`config.mk`:
```
export PLATFORM = asap7
export DESIGN_NAME = wordcell_array_ctrl
export DESIGN_NICKNAME = d
export VERILOG_FILES = /design/src/rtl/wordcell_pkg.sv /design/src/rtl/wordcell_addr_decoder.sv /design/src/rtl/wordcell_array_ctrl.sv
export SDC_FILE = /design/constraint.sdc
export NUM_CORES = 1
export LEC_CHECK = 0
export BUFFER_PORTS_ARGS = -buffer_cell BUFx2_ASAP7_75t_R
export CAP_MARGIN = 20
export CORE_AREA = 0.8 0.8 7 7.2
export CORNER = BC
export CTS_BUF_LIST = BUFx8_ASAP7_75t_R
export DETAILED_ROUTE_END_ITERATION = 6
export DIE_AREA = 0 0 7.8 8
export MAX_ROUTING_LAYER = M5
export PLACE_DENSITY = 0.89
export SLEW_MARGIN = 25
export SYNTH_ARGS = -nofsm -noshare
export SYNTH_HDL_FRONTEND = slang
export SYNTH_SLANG_ARGS = --single-unit
```
`constraint.sdc`:
```
# times in ps, capacitances in fF
create_clock -name clk -period 170 [get_ports clk]
set_input_delay 8.5 -clock clk [delete_from_list [all_inputs] [get_ports clk]]
set_output_delay 8.5 -clock clk [all_outputs]
set_load 0.5 [all_outputs]
```
`src/rtl/wordcell_pkg.sv`:
```
// Shared types and constants for the wordcell access controller.
// Defining WORDCELL_READBACK_EN adds the write-verify readback states.
package wordcell_pkg;

  localparam int DEFAULT_WORD_W = 8;

  localparam logic OP_READ  = 1'b0;
  localparam logic OP_WRITE = 1'b1;

`ifdef WORDCELL_READBACK_EN
  typedef enum logic [2:0] {
    IDLE, SETUP, SELECT, RELEASE, RESP, RB_SETUP, RB_SELECT, RB_RELEASE
  } state_t;
`else
  typedef enum logic [2:0] {
    IDLE, SETUP, SELECT, RELEASE, RESP
  } state_t;
`endif

  // Width of a down-counter that must hold values 0 .. n-1.
  function automatic int unsigned sel_cnt_w(input int unsigned n);
    return (n > 1) ? $clog2(n) : 1;
  endfunction

endpackage

```
`src/rtl/wordcell_addr_decoder.sv`:
```
// Combinational word address to one-hot cell select, gated by en.
// in_range is reported regardless of en so callers can range-check early.
module wordcell_addr_decoder #(
  parameter int NUM_WORDS = 4,
  parameter int ADDR_W    = 2
) (
  input  logic                 en,
  input  logic [ADDR_W-1:0]    addr,
  output logic [NUM_WORDS-1:0] sel,
  output logic                 in_range
);

  always_comb begin
    in_range = (int'(addr) < NUM_WORDS);
    sel      = '0;
    for (int i = 0; i < NUM_WORDS; i++) begin
      if (en && in_range && (int'(addr) == i)) begin
        sel[i] = 1'b1;
      end
    end
  end

endmodule

```
`src/rtl/wordcell_array_ctrl.sv`:
```
// Sequences SETUP/SELECT/RELEASE around each wordcell access; WORDCELL_READBACK_EN verifies writes.
// Latency 2+SEL_CYCLES (doubled for verified writes); one request in flight, holds RESP until rsp_ready.
module wordcell_array_ctrl
  import wordcell_pkg::*;
#(
  parameter int WORD_W     = DEFAULT_WORD_W,
  parameter int NUM_WORDS  = 4,
  parameter int ADDR_W     = 2,
  parameter int SEL_CYCLES = 2
) (
  input  logic                 clk,
  input  logic                 rst_n,
  input  logic                 req_valid,
  output logic                 req_ready,
  input  logic                 req_we,
  input  logic [ADDR_W-1:0]    req_addr,
  input  logic [WORD_W-1:0]    req_wdata,
  output logic                 rsp_valid,
  input  logic                 rsp_ready,
  output logic [WORD_W-1:0]    rsp_rdata,
  output logic                 rsp_err,
  output logic                 cell_op,
  output logic [NUM_WORDS-1:0] cell_sel,
  output logic [WORD_W-1:0]    cell_in_bus,
  input  logic [WORD_W-1:0]    cell_out_bus
);

  localparam int              CNT_W    = sel_cnt_w(SEL_CYCLES);
  localparam logic [CNT_W-1:0] CNT_LOAD = CNT_W'(SEL_CYCLES - 1);

  state_t                 state;
  logic                   we_q;
  logic [ADDR_W-1:0]      addr_q;
  logic [CNT_W-1:0]       cnt;
  logic [ADDR_W-1:0]      dec_addr;
  logic [NUM_WORDS-1:0]   dec_sel;
  logic                   dec_in_range;
`ifdef WORDCELL_READBACK_EN
  logic [WORD_W-1:0]      wdata_q;
`endif

  // In IDLE the incoming address is range-checked so bad requests skip the cell phases.
  assign dec_addr = (state == IDLE) ? req_addr : addr_q;

  wordcell_addr_decoder #(
    .NUM_WORDS (NUM_WORDS),
    .ADDR_W    (ADDR_W)
  ) u_addr_decoder (
    .en       (state != IDLE),
    .addr     (dec_addr),
    .sel      (dec_sel),
    .in_range (dec_in_range)
  );

  always_ff @(posedge clk or negedge rst_n) begin
    if (!rst_n) begin
      state       <= IDLE;
      we_q        <= OP_READ;
      addr_q      <= '0;
      cnt         <= '0;
      req_ready   <= 1'b1;
      rsp_valid   <= 1'b0;
      rsp_rdata   <= '0;
      rsp_err     <= 1'b0;
      cell_op     <= OP_READ;
      cell_sel    <= '0;
      cell_in_bus <= '0;
`ifdef WORDCELL_READBACK_EN
      wdata_q     <= '0;
`endif
    end else begin
      case (state)
        IDLE: begin
          if (req_valid) begin
            we_q      <= req_we;
            addr_q    <= req_addr;
            req_ready <= 1'b0;
            rsp_rdata <= '0;
`ifdef WORDCELL_READBACK_EN
            wdata_q   <= req_wdata;
`endif
            if (dec_in_range) begin
              state       <= SETUP;
              rsp_err     <= 1'b0;
              cell_op     <= req_we;
              cell_in_bus <= (req_we == OP_WRITE) ? req_wdata : '0;
            end else begin
              state     <= RESP;
              rsp_valid <= 1'b1;
              rsp_err   <= 1'b1;
            end
          end
        end

        SETUP: begin
          state    <= SELECT;
          cell_sel <= dec_sel;
          cnt      <= CNT_LOAD;
        end

        SELECT: begin
          if (cnt == '0) begin
            state    <= RELEASE;
            cell_sel <= '0;
            if (we_q == OP_READ) begin
              rsp_rdata <= cell_out_bus;
            end
          end else begin
            cnt <= cnt - CNT_W'(1);
          end
        end

        RELEASE: begin
          // op and in_bus were held through this cycle so the latch closed on stable data.
          cell_op     <= OP_READ;
          cell_in_bus <= '0;
`ifdef WORDCELL_READBACK_EN
          if (we_q == OP_WRITE) begin
            state <= RB_SETUP;
          end else begin
            state     <= RESP;
            rsp_valid <= 1'b1;
          end
`else
          state     <= RESP;
          rsp_valid <= 1'b1;
`endif
        end

`ifdef WORDCELL_READBACK_EN
        RB_SETUP: begin
          state    <= RB_SELECT;
          cell_sel <= dec_sel;
          cnt      <= CNT_LOAD;
        end

        RB_SELECT: begin
          if (cnt == '0) begin
            state     <= RB_RELEASE;
            cell_sel  <= '0;
            rsp_rdata <= cell_out_bus;
            rsp_err   <= (cell_out_bus != wdata_q);
          end else begin
            cnt <= cnt - CNT_W'(1);
          end
        end

        RB_RELEASE: begin
          state     <= RESP;
          rsp_valid <= 1'b1;
        end
`endif

        RESP: begin
          if (rsp_ready) begin
            state     <= IDLE;
            rsp_valid <= 1'b0;
            rsp_rdata <= '0;
            rsp_err   <= 1'b0;
            req_ready <= 1'b1;
          end
        end

        default: begin
          state       <= IDLE;
          req_ready   <= 1'b1;
          rsp_valid   <= 1'b0;
          cell_op     <= OP_READ;
          cell_sel    <= '0;
          cell_in_bus <= '0;
        end
      endcase
    end
  end

endmodule
```
# Word-level counts from Yosys, hierarchy flattened
# Cells that the tools add are included.
# word_totals
ff_bits,31
input_bits,23
output_inout_bits,24
word_cells,78
# op_classes
addsub,1
n_eq_ne,11
n_mux,29
bitwise_logic,4
reduce_logical,22
# ops
op,n
$mux 8,6
$pmux 8 s3,1
$pmux 8 s2,1
$pmux 3 s5,1
$pmux 4 s3,1
$reduce_or 3->1,4
$mux 1,9
$mux 3,3
$reduce_and 3->1,3
$ne 2x2->1 const B,4
$reduce_and 2->1,4
$eq 3x2->1 const B,2
$pmux 1 s2,3
$pmux 1 s3,2
$reduce_bool 3->1,2
$reduce_and 5->1,1
$eq 2x2->1 const B,2
$logic_and 1x1->1,4
$mux 4,1
$not 1->1,4
$reduce_bool 2->1,2
$eq 3x1->1 const B,1
$eq 3x3->1 const B,1
$logic_not 3->1,1
other kinds (4),4

# Logic depth before layout (Yosys ltp)
# Gate-level depths: netlist (run 1).
# logic_depth
word_depth,6
mapped_depth,5
depth_no_buf,4

# Modules after synthesis
# A second synthesis (run 1) with hierarchy kept.
# hier_totals
hier_cells,156
area_unflattened_um2,22.380
# modules_own_cells
module,instances,cells_each,area_per_inst_um2
wordcell_array_ctrl,1,148,21.753
wordcell_addr_decoder,1,8,0.627

# Worst setup path after synthesis (run 1)
# Ideal clock, no wire load.
# synth_path
kind,register to register
start,reg state[0]
end,reg cell_in_bus[0]
setup_time_ps,15.0
arrival_ps,140.9
t_required_ps,155.0
setup_slack_ps,14.1
path_stages_with_launch,6
synth_period_minus_slack_ps,155.9
path_cell_list,DFFASRHQNx1 BUFx6f NAND2x2 NOR2x2 AOI211x1 AO32x1
# synth_via
elab_chain_len,4
elab_cells_between_ends,9
# synth_lines
item,line,source
"start, declared",wordcell_array_ctrl.sv:31,state_t state;
"start signal, assigned",wordcell_array_ctrl.sv:57,state <= IDLE;
"start signal, assigned",wordcell_array_ctrl.sv:83,state <= SETUP;
"start signal, assigned",wordcell_array_ctrl.sv:88,state <= RESP;
$eq 3x3->1 (tied with other cells),wordcell_array_ctrl.sv:72,case (state)
$reduce_or 3->1 (no source line),n/a,
$not 1->1 (no source line),n/a,
$reduce_and 2->1 (no source line),n/a,
"end signal, assigned",wordcell_array_ctrl.sv:86,cell_in_bus <= (req_we == OP_WRITE) ? req_wdata : '0;
"end, declared",wordcell_array_ctrl.sv:24,"output logic [WORD_W-1:0] cell_in_bus,"
# Several ways; a longest one is shown, not always the timed one.
# A chain may end at the register's enable or synchronous reset.

# Worst setup path in the final report (run 1)
# layout_path
start,reg state[1]
end,reg rsp_rdata[6]
# layout_via
elab_chain_len,3
elab_cells_between_ends,10
# layout_lines
item,line,source
$eq 3x2->1 (tied with other cells),wordcell_array_ctrl.sv:72,
$ne 2x2->1 (no source line) or $reduce_bool 3->1 (tied branches),n/a,
$reduce_and 5->1 (no source line),n/a,
"end signal, assigned",wordcell_array_ctrl.sv:106,rsp_rdata <= cell_out_bus;
"end, declared",wordcell_array_ctrl.sv:20,"output logic [WORD_W-1:0] rsp_rdata,"
# Several ways; a longest one is shown, not always the timed one.

==> summary.txt, run 1 <==
Global route
  – Number of global-route vias before repair: 1,635
  – M3 Track Usage GR: 18.6%
  – Gr ovfl total: 0
  – M4 Track Usage GR: 3.28%
  – First-pass GRT wire length: 684 um
  – M2 usage: 16.3%
  – Pin count of the biggest net entering global routing: 21
  – GR peak layer: M3
  – Total global-route track usage: 11.3%

Layout
  – Final antenna diode count: 0
  – Share of cells above drive strength 1: 40.8%
  – Fin util: 76.2%
  – Nets: 267
  – Sequential standard cell area: 11.4 um2
  – P&R area growth vs syn: 48.0%
  – Area of the multi-input gates: 6.12 um2
  – Design Area, Final: 29.1 um2
  – Filler instances: 180

Synth
  – Syn Area/Cell: 0.153 um2
  – Synth area leader: DFFASRHQNx1
  – Ys Warns: 1
  – Seq cells post-synth: 30
  – Most instantiated cells after synthesis: 32 x INVx1, 30 x DFFASRHQNx1, 17 x AO32x1
  – Share of the synthesized area in the top cell type: 57.8%
  – Distinct cells, synth: 23
  – Post-synth ARST share: 100%
  – Synth area leaders: DFFASRHQNx1 58%, AO32x1 10%, INVx1 7.1%
  – Register area share after synthesis: 57.8%
  – Synth Cell Area: 19.7 um2
  – Most numerous cell in the Yosys netlist: INVx1
  – Cells after synthesis: 129
  – Main synth FF type: DFFASRHQNx1

Timing
  – Fmax: 6220 MHz
  – RSZ-0062 raised after global routing: false
  – Min cycle time layout: 161 ps
  – WHS: -0.0320 ps
  – Final Hold Vio Count: 1
  – Final period util: 94.5%
  – Slew headroom: 86.0%
  – Final Setup Violations: 0
  – Fin Setup TNS: 0 ps
  – Fin Clk Skew: 1.76 ps
  – Worst Tran Pin Value: 44.9 ps
  – Slew Viols, Final: 0

Drt
  – M4 routed WL: 41 um
  – Vias per cell: 5.73
  – DR vias: 1,667
  – Post-Route WL: 420 um
  – First drt pass iteration count: 3
  – DRT M2 WL: 138 um
  – Initial DRC count: 50
  – Routed M3 length: 218 um
  – Number of routed nets with antenna violations: 0
  – Avg WL per Cell: 1.44 um
  – DRC viols: 0

Place
  – Area after DPL: 25.4 um2
  – Detailed Place HPWL: 290 um
  – I/O Buffers: 45
  – Gpl congestion: 0.544

Critical path
  – Setup crit end kind: flop
  – Worst Path Max Fanout: 15
  – WP data required: 191 ps
  – Critical Path AT: 181 ps
  – CP Launch Type: flop
  – R2R depth: 4
  – CP Class: reg2reg

Floorplanning
  – Die area: 62.4 um2
  – Initial Util: 51.5%
  – Die H: 8 um
  – I/O pin count: 47
  – Core Region: 38.2 um2
  – Chip width: 7.80 um
  – Num rows: 23

Pwr
  – P_leak: 12.8 nW
  – Worst vdd ir: 15.2 mV
  – Pwr/cell area: 46,400 mW/mm2

Clocking
  – CTS tree: done
  – CTS Buf Count: 5
  – Longest Clk Path Bufs: 2
  – CTS H-tree depth: 2
  – Clock sink total: 30
  – Clk Latency, worst-skew pair: 35 ps
  – Clk slew on worst S/H paths: 11 ps
  – CTS resizes: 0
  – CTS root buffer: BUFx8

Hold path
  – Hold/Removal Path Class: in2reg
  – Hold path depth: 3

Run status
  – Run status: complete, but fails checks
  – Failing checks: hold timing

Run
  – Max Cap Viol: 0
-- layout make-up --
class / count / share of cell area (%)
flip-flops and latches: 30 / 39.0
repair buffers: 86 / 22.2
multi-input cells: 58 / 21.0
inverters: 32 / 4.80
tie cells: 31 / 4.65
well taps: 46 / 4.60
clock buffers: 5 / 3.00
clock inverters: 3 / 0.651
-- routing by layer --
metal,part of all wire (%),up-vias
M4,9.8,23
M3,52,107
M7,0,-
M6,0,0
M2,33,900
M1,-,637
M5,5.2,0
-- placed cells by master, fill, tap and decap left out, drive strengths merged --
master and n:
AND2 1, AND3 2, AND4 2, AND5 4
AO21 13, AO22 1, AO32 17, AOI211 1
BUF 91, DFFASRHQN 30, INV 35, NAND2 3
NOR2 6, OA21 1, OAI21 3, OR2 1
OR3 3, TIEHI 30, TIELO 1
-- worst max-delay path, cell delays in order, from the launching register on --
cell         delay [ps]
DFFASRHQNx1          51
BUFx6f               24
OAI21x1              13
AND3x1               32
AO32x1               25
-- path summary, 6_finish.rpt --
path	startpoint	to	slack, ps
hold / removal	req_wdata[0]	cell_in_bus[0]	-0.03
setup reg to reg	state[1]	rsp_rdata[6]	9
min in group asynchronous	rst_n	cell_in_bus[0]	8
setup / recovery	state[1]	rsp_rdata[6]	9
max in group asynchronous	rst_n	req_ready	138
hold reg to reg	cnt	cnt	39
-- state kept, by name (all words and copies together), names as in the netlist --
name         cells
cell_sel         4
state            3
addr_q           2
we_q             1
cell_op          1
req_ready        1
rsp_valid        1
rsp_rdata        8
cnt              1
cell_in_bus      8
-- where the power goes --
group | internal, mW | switching [mW] | leakage, nW
clock | 0.139 | 0.0996 | 0.875
combinational | 0.312 | 0.312 | 8.71
sequential | 0.421 | 0.0658 | 3.24
total | 0.873 | 0.477 | 12.8
-- logic make-up (layout without fill, tap and decap cells) --
| group | count (synthesis) | count (layout) | share of synthesized area [%] |
|---|---|---|---|
| buffers and inverters | 39 | 126 | 10.7 |
| AO/OA/AOI/OAI | 36 | 36 | 19.7 |
| flip-flops | 30 | 30 | 57.8 |
| AND/OR/NAND/NOR | 22 | 22 | 11.4 |
| other | 2 | 31 | 0.444 |
-- stage by stage --
step,setup slack [ps],power [mW],instances
6_report,9.34,1.35,291
5_1_grt,3.62,1.40,291
4_1_cts,4.94,1.33,288
3_5_place_dp,6.66,1.08,247
3_3_place_gp,8.98,1.06,247
2_1_floorplan,14.1,0.918,158
-- timing repair --
| item | 4_1_cts | 5_1_grt |
|---|---|---|
| hold buffers | 33 | 2 |
| setup endpoints to repair | 0 | 8 |
| hold endpoints to repair | 30 | 2 |
| setup buffers | 0 | 1 |
Note: power is estimated with default switching activity, not from simulation.
==> inputs of run 2 (changes only) <==
--- a/config.mk
+++ b/config.mk
@@ -5,15 +5,16 @@
 export SDC_FILE = /design/constraint.sdc
 export NUM_CORES = 1
 export LEC_CHECK = 0
+export ABC_AREA = 1
 export BUFFER_PORTS_ARGS = -buffer_cell BUFx2_ASAP7_75t_R
 export CAP_MARGIN = 20
-export CORE_AREA = 0.8 0.8 7 7.2
+export CORE_AREA = 0.8 0.8 7.7 7.9
 export CORNER = BC
 export CTS_BUF_LIST = BUFx8_ASAP7_75t_R
 export DETAILED_ROUTE_END_ITERATION = 6
-export DIE_AREA = 0 0 7.8 8
+export DIE_AREA = 0 0 8.5 8.7
 export MAX_ROUTING_LAYER = M5
-export PLACE_DENSITY = 0.89
+export PLACE_DENSITY = 0.87
 export SLEW_MARGIN = 25
 export SYNTH_ARGS = -nofsm -noshare
 export SYNTH_HDL_FRONTEND = slang
==> summary.txt, run 2 <==
Layout
  – P&R area growth vs syn: 45.6%
  – Share of cells above drive strength 1: 49.0% (+8.1 points)
  – Commonest non-fill, non-tap cell in the layout: BUFx2
  – Final antenna diode count: 0 (unchanged)
  – Design Area, Final: 35.7 um2 (+23%)
  – Nets: 308 (+15%)
  – Most frequent cells in the layout: 74 x BUFx2, 37 x INVx1, 30 x DFFASRHQNx1, 30 x TIEHIx1
  – Largest registers: cell_in_bus (8), rsp_rdata (8), cell_sel (4)

Timing
  – Slew headroom: 69.7% (-16 points)
  – Fin Setup TNS: -28.0 ps (-28.0 ps)
  – Final worst-path setup slack: -5.06 ps (-14.4 ps)
  – Final period util: 103% (+8.5 points)
  – Slew Viols, Final: 0 (unchanged)
  – Worst Tran Pin Value: 96.9 ps (+52.1 ps)
  – Final Setup Violations: 8 (+8)
  – Fmax: 5710 MHz (-8.2%)
  – WHS: -1.75 ps (-1.72 ps)
  – RSZ-0062 raised after global routing: true
  – Fin Clk Skew: 1.22 ps (-0.547 ps)
  – Min cycle time layout: 175 ps (+14.4 ps)
  – Final Hold Vio Count: 1 (unchanged)

Clocking
  – Clk slew on worst S/H paths: 10 ps (about the same)
  – CTS Buf Count: 5 (unchanged)
  – CTS tree: done
  – CTS H-tree depth: 2 (unchanged)
  – Longest Clk Path Bufs: 2 (unchanged)
  – Clock sink total: 30 (unchanged)
  – Clk Latency, worst-skew pair: 35 ps (about the same)
  – CTS root buffer: BUFx8

Hold path
  – Hold/Removal Path Class: in2async

Drt
  – M4 routed WL: 35 um (-15%)
  – Initial DRC count: 9 (-82%)
  – First drt pass iteration count: 4 (+1)
  – Number of routed nets with antenna violations: 0 (unchanged)
  – DRT M2 WL: 157 um (+14%)
  – Routed M3 length: 293 um (+34%)
  – Post-Route WL: 511 um (+22%)
  – DR vias: 1,826 (+9.5%)
  – Avg WL per Cell: 1.51 um (+4.7%)
  – DRC viols: 0 (unchanged)
  – Vias per cell: 5.40 (-5.7%)

Synth
  – Register area share after synthesis: 46.4% (-11 points)
  – Synth area leaders: DFFASRHQNx1 46%, NAND2x2 8.3%, OAI22x1 7.1%
  – Syn Area/Cell: 0.154 um2 (+1.0%)
  – Most instantiated cells after synthesis: 38 x INVx1, 30 x DFFASRHQNx1, 14 x NAND2x2
  – Post-synth ARST share: 100% (unchanged)
  – Ys Warns: 1 (unchanged)
  – Seq cells post-synth: 30 (unchanged)
  – Share of the synthesized area in the top cell type: 46.4% (-11 points)
  – Cells after synthesis: 159 (+23%)
  – Main synth FF type: DFFASRHQNx1
  – Synth Cell Area: 24.5 um2 (+25%)
  – Synth area leader: DFFASRHQNx1
  – Most numerous cell in the Yosys netlist: INVx1
  – Distinct cells, synth: 26 (+13%)

Critical path
  – Critical Path AT: 205 ps (+24 ps)
  – Crit-path max cell delay: 55 ps (+4 ps)
  – Cell count along the critical path: 6 (+2)
  – CP max stage cell: DFFASRHQNx1
  – CP top delay family: flip-flops
  – Setup crit end kind: flop
  – R2R depth: 6 (+2)
  – Most frequent CP cell: NAND2x2
  – Worst-path cell chain: NAND2x2, INVx3, AO21x2, BUFx3, NAND3x1, NAND2x2
  – Crit path buf inv count: 2 (+1)
  – CP Class: reg2reg
  – WP data required: 200 ps (+9 ps)
  – Worst Path Max Fanout: 4 (-11)
  – CP Launch Type: flop

Run status
  – Failing checks: hold timing, setup timing
  – Run status: complete, but fails checks

Floorplanning
  – I/O pin count: 47 (unchanged)
  – Chip width: 8.50 um (+9.0%)
  – Die H: 8.70 um (+8.7%)
  – Num rows: 26 (+13%)
  – Core Region: 48.1 um2 (+26%)
  – Initial Util: 50.9% (-0.58 points)
  – Die area: 74.0 um2 (+19%)

Place
  – DP Worst Slack: -6.92 ps (-13.6 ps)
  – Area after DPL: 31.6 um2 (+24%)
  – Detailed Place HPWL: 350 um (+21%)
  – I/O Buffers: 45 (unchanged)
  – Gpl congestion: 0.499 (-8.2%)

Global route
  – Gr ovfl total: 0 (unchanged)
  – First-pass GRT wire length: 811 um (+19%)
  – Number of global-route vias before repair: 1,868 (+14%)
  – Pin count of the biggest net entering global routing: 31 (+48%)
  – Total global-route track usage: 11.7% (+0.42 points)

Pwr
  – Clock Power Share: 14.8% (-2.9 points)
  – Pwr/cell area: 50,600 mW/mm2 (+9.3%)
  – Int Pwr: 0.982 mW (+12%)
  – Switching Share: 45.7% (+10 points)
  – Seq pwr share: 26.4% (-9.7 points)
  – P_leak: 17.3 nW (+35%)
  – Worst vdd ir: 11.4 mV (-25%)
  – Switching pwr: 0.826 mW (+73%)
  – Comb pwr share: 58.8% (+13 points)

Run
  – Max Cap Viol: 0 (unchanged)
## run 2: metrics by stage
stage | total power, mW | instances | util [%]
2_1_floorplan | 1.24 | 188 | -
3_3_place_gp | 1.45 | 296 | 65.6
3_5_place_dp | 1.46 | 296 | 65.6
4_1_cts | 1.77 | 333 | 73.0
5_1_grt | 1.87 | 338 | 74.1
6_report | 1.81 | 338 | 74.1
## run 2: power by group through the flow
stage | sequential [mW] | clock, mW | combinational (mW)
floorplan | 0.474 | 0 | 0.764
global placement | 0.477 | 0 | 0.969
detailed placement | 0.480 | 0 | 0.983
CTS | 0.476 | 0.269 | 1.02
global route | 0.483 | 0.279 | 1.11
finish | 0.477 | 0.268 | 1.06
## run 2: path summary, 6_finish.rpt
check / startpoint / end / slack (ps)
max: state[0] / rsp_rdata[3] / -5
min: rst_n / cnt / -2
max reg2reg: state[0] / rsp_rdata[3] / -5
min reg2reg: rsp_valid / rsp_valid / 38
max in group asynchronous: rst_n / req_ready / 128
min in group clk: req_valid / addr_q[1] / 5
## run 2: cell type report
cell class              instances  area [um2]
repair buffers                 90        6.79
tie cells                      31        1.36
flip-flops and latches         30        11.4
clock buffers                   6        1.05
clock inverters                 2       0.146
fillers                       206        12.5
inverters                      43        2.26
well taps                      52        1.52
multi-input cells              84        11.2
## run 2: cells by family (layout without fill, tap and decap cells)
kind of cell | after synthesis | count (layout) | synth area share, %
buffers and inverters | 46 | 141 | 10.1
other | 2 | 31 | 0.357
flip-flops | 30 | 30 | 46.4
AND/OR/NAND/NOR | 48 | 51 | 26.4
AO/OA/AOI/OAI | 33 | 33 | 16.8
## run 2: worst reg2reg max path, stage by stage (launching register included)
cell and delay, ps:
DFFASRHQNx1 55, NAND2x2 29, INVx3 10, AO21x2 28
BUFx3 23, NAND3x1 18, NAND2x2 8
## run 2: metal layers
metal | vias to the layer above | track usage [%] | share of wire, %
M4 | 36 | 3.03 | 6.8
M5 | 0 | 3.93 | 4.9
M1 | 710 | - | -
M2 | 977 | 17.3 | 31
M6 | 0 | - | 0
M3 | 103 | 19.4 | 57
M7 | - | - | 0
## run 2: timing repair
item | in CTS | in global routing
gates resized for setup | 4 | 2
pin swaps | 16 | 6
hold buffers | 28 | 1
cloned | 1 | 2
setup endpoints to repair | 8 | 20
endpoints found under the hold margin | 49 | 10
setup buffers | 0 | 2
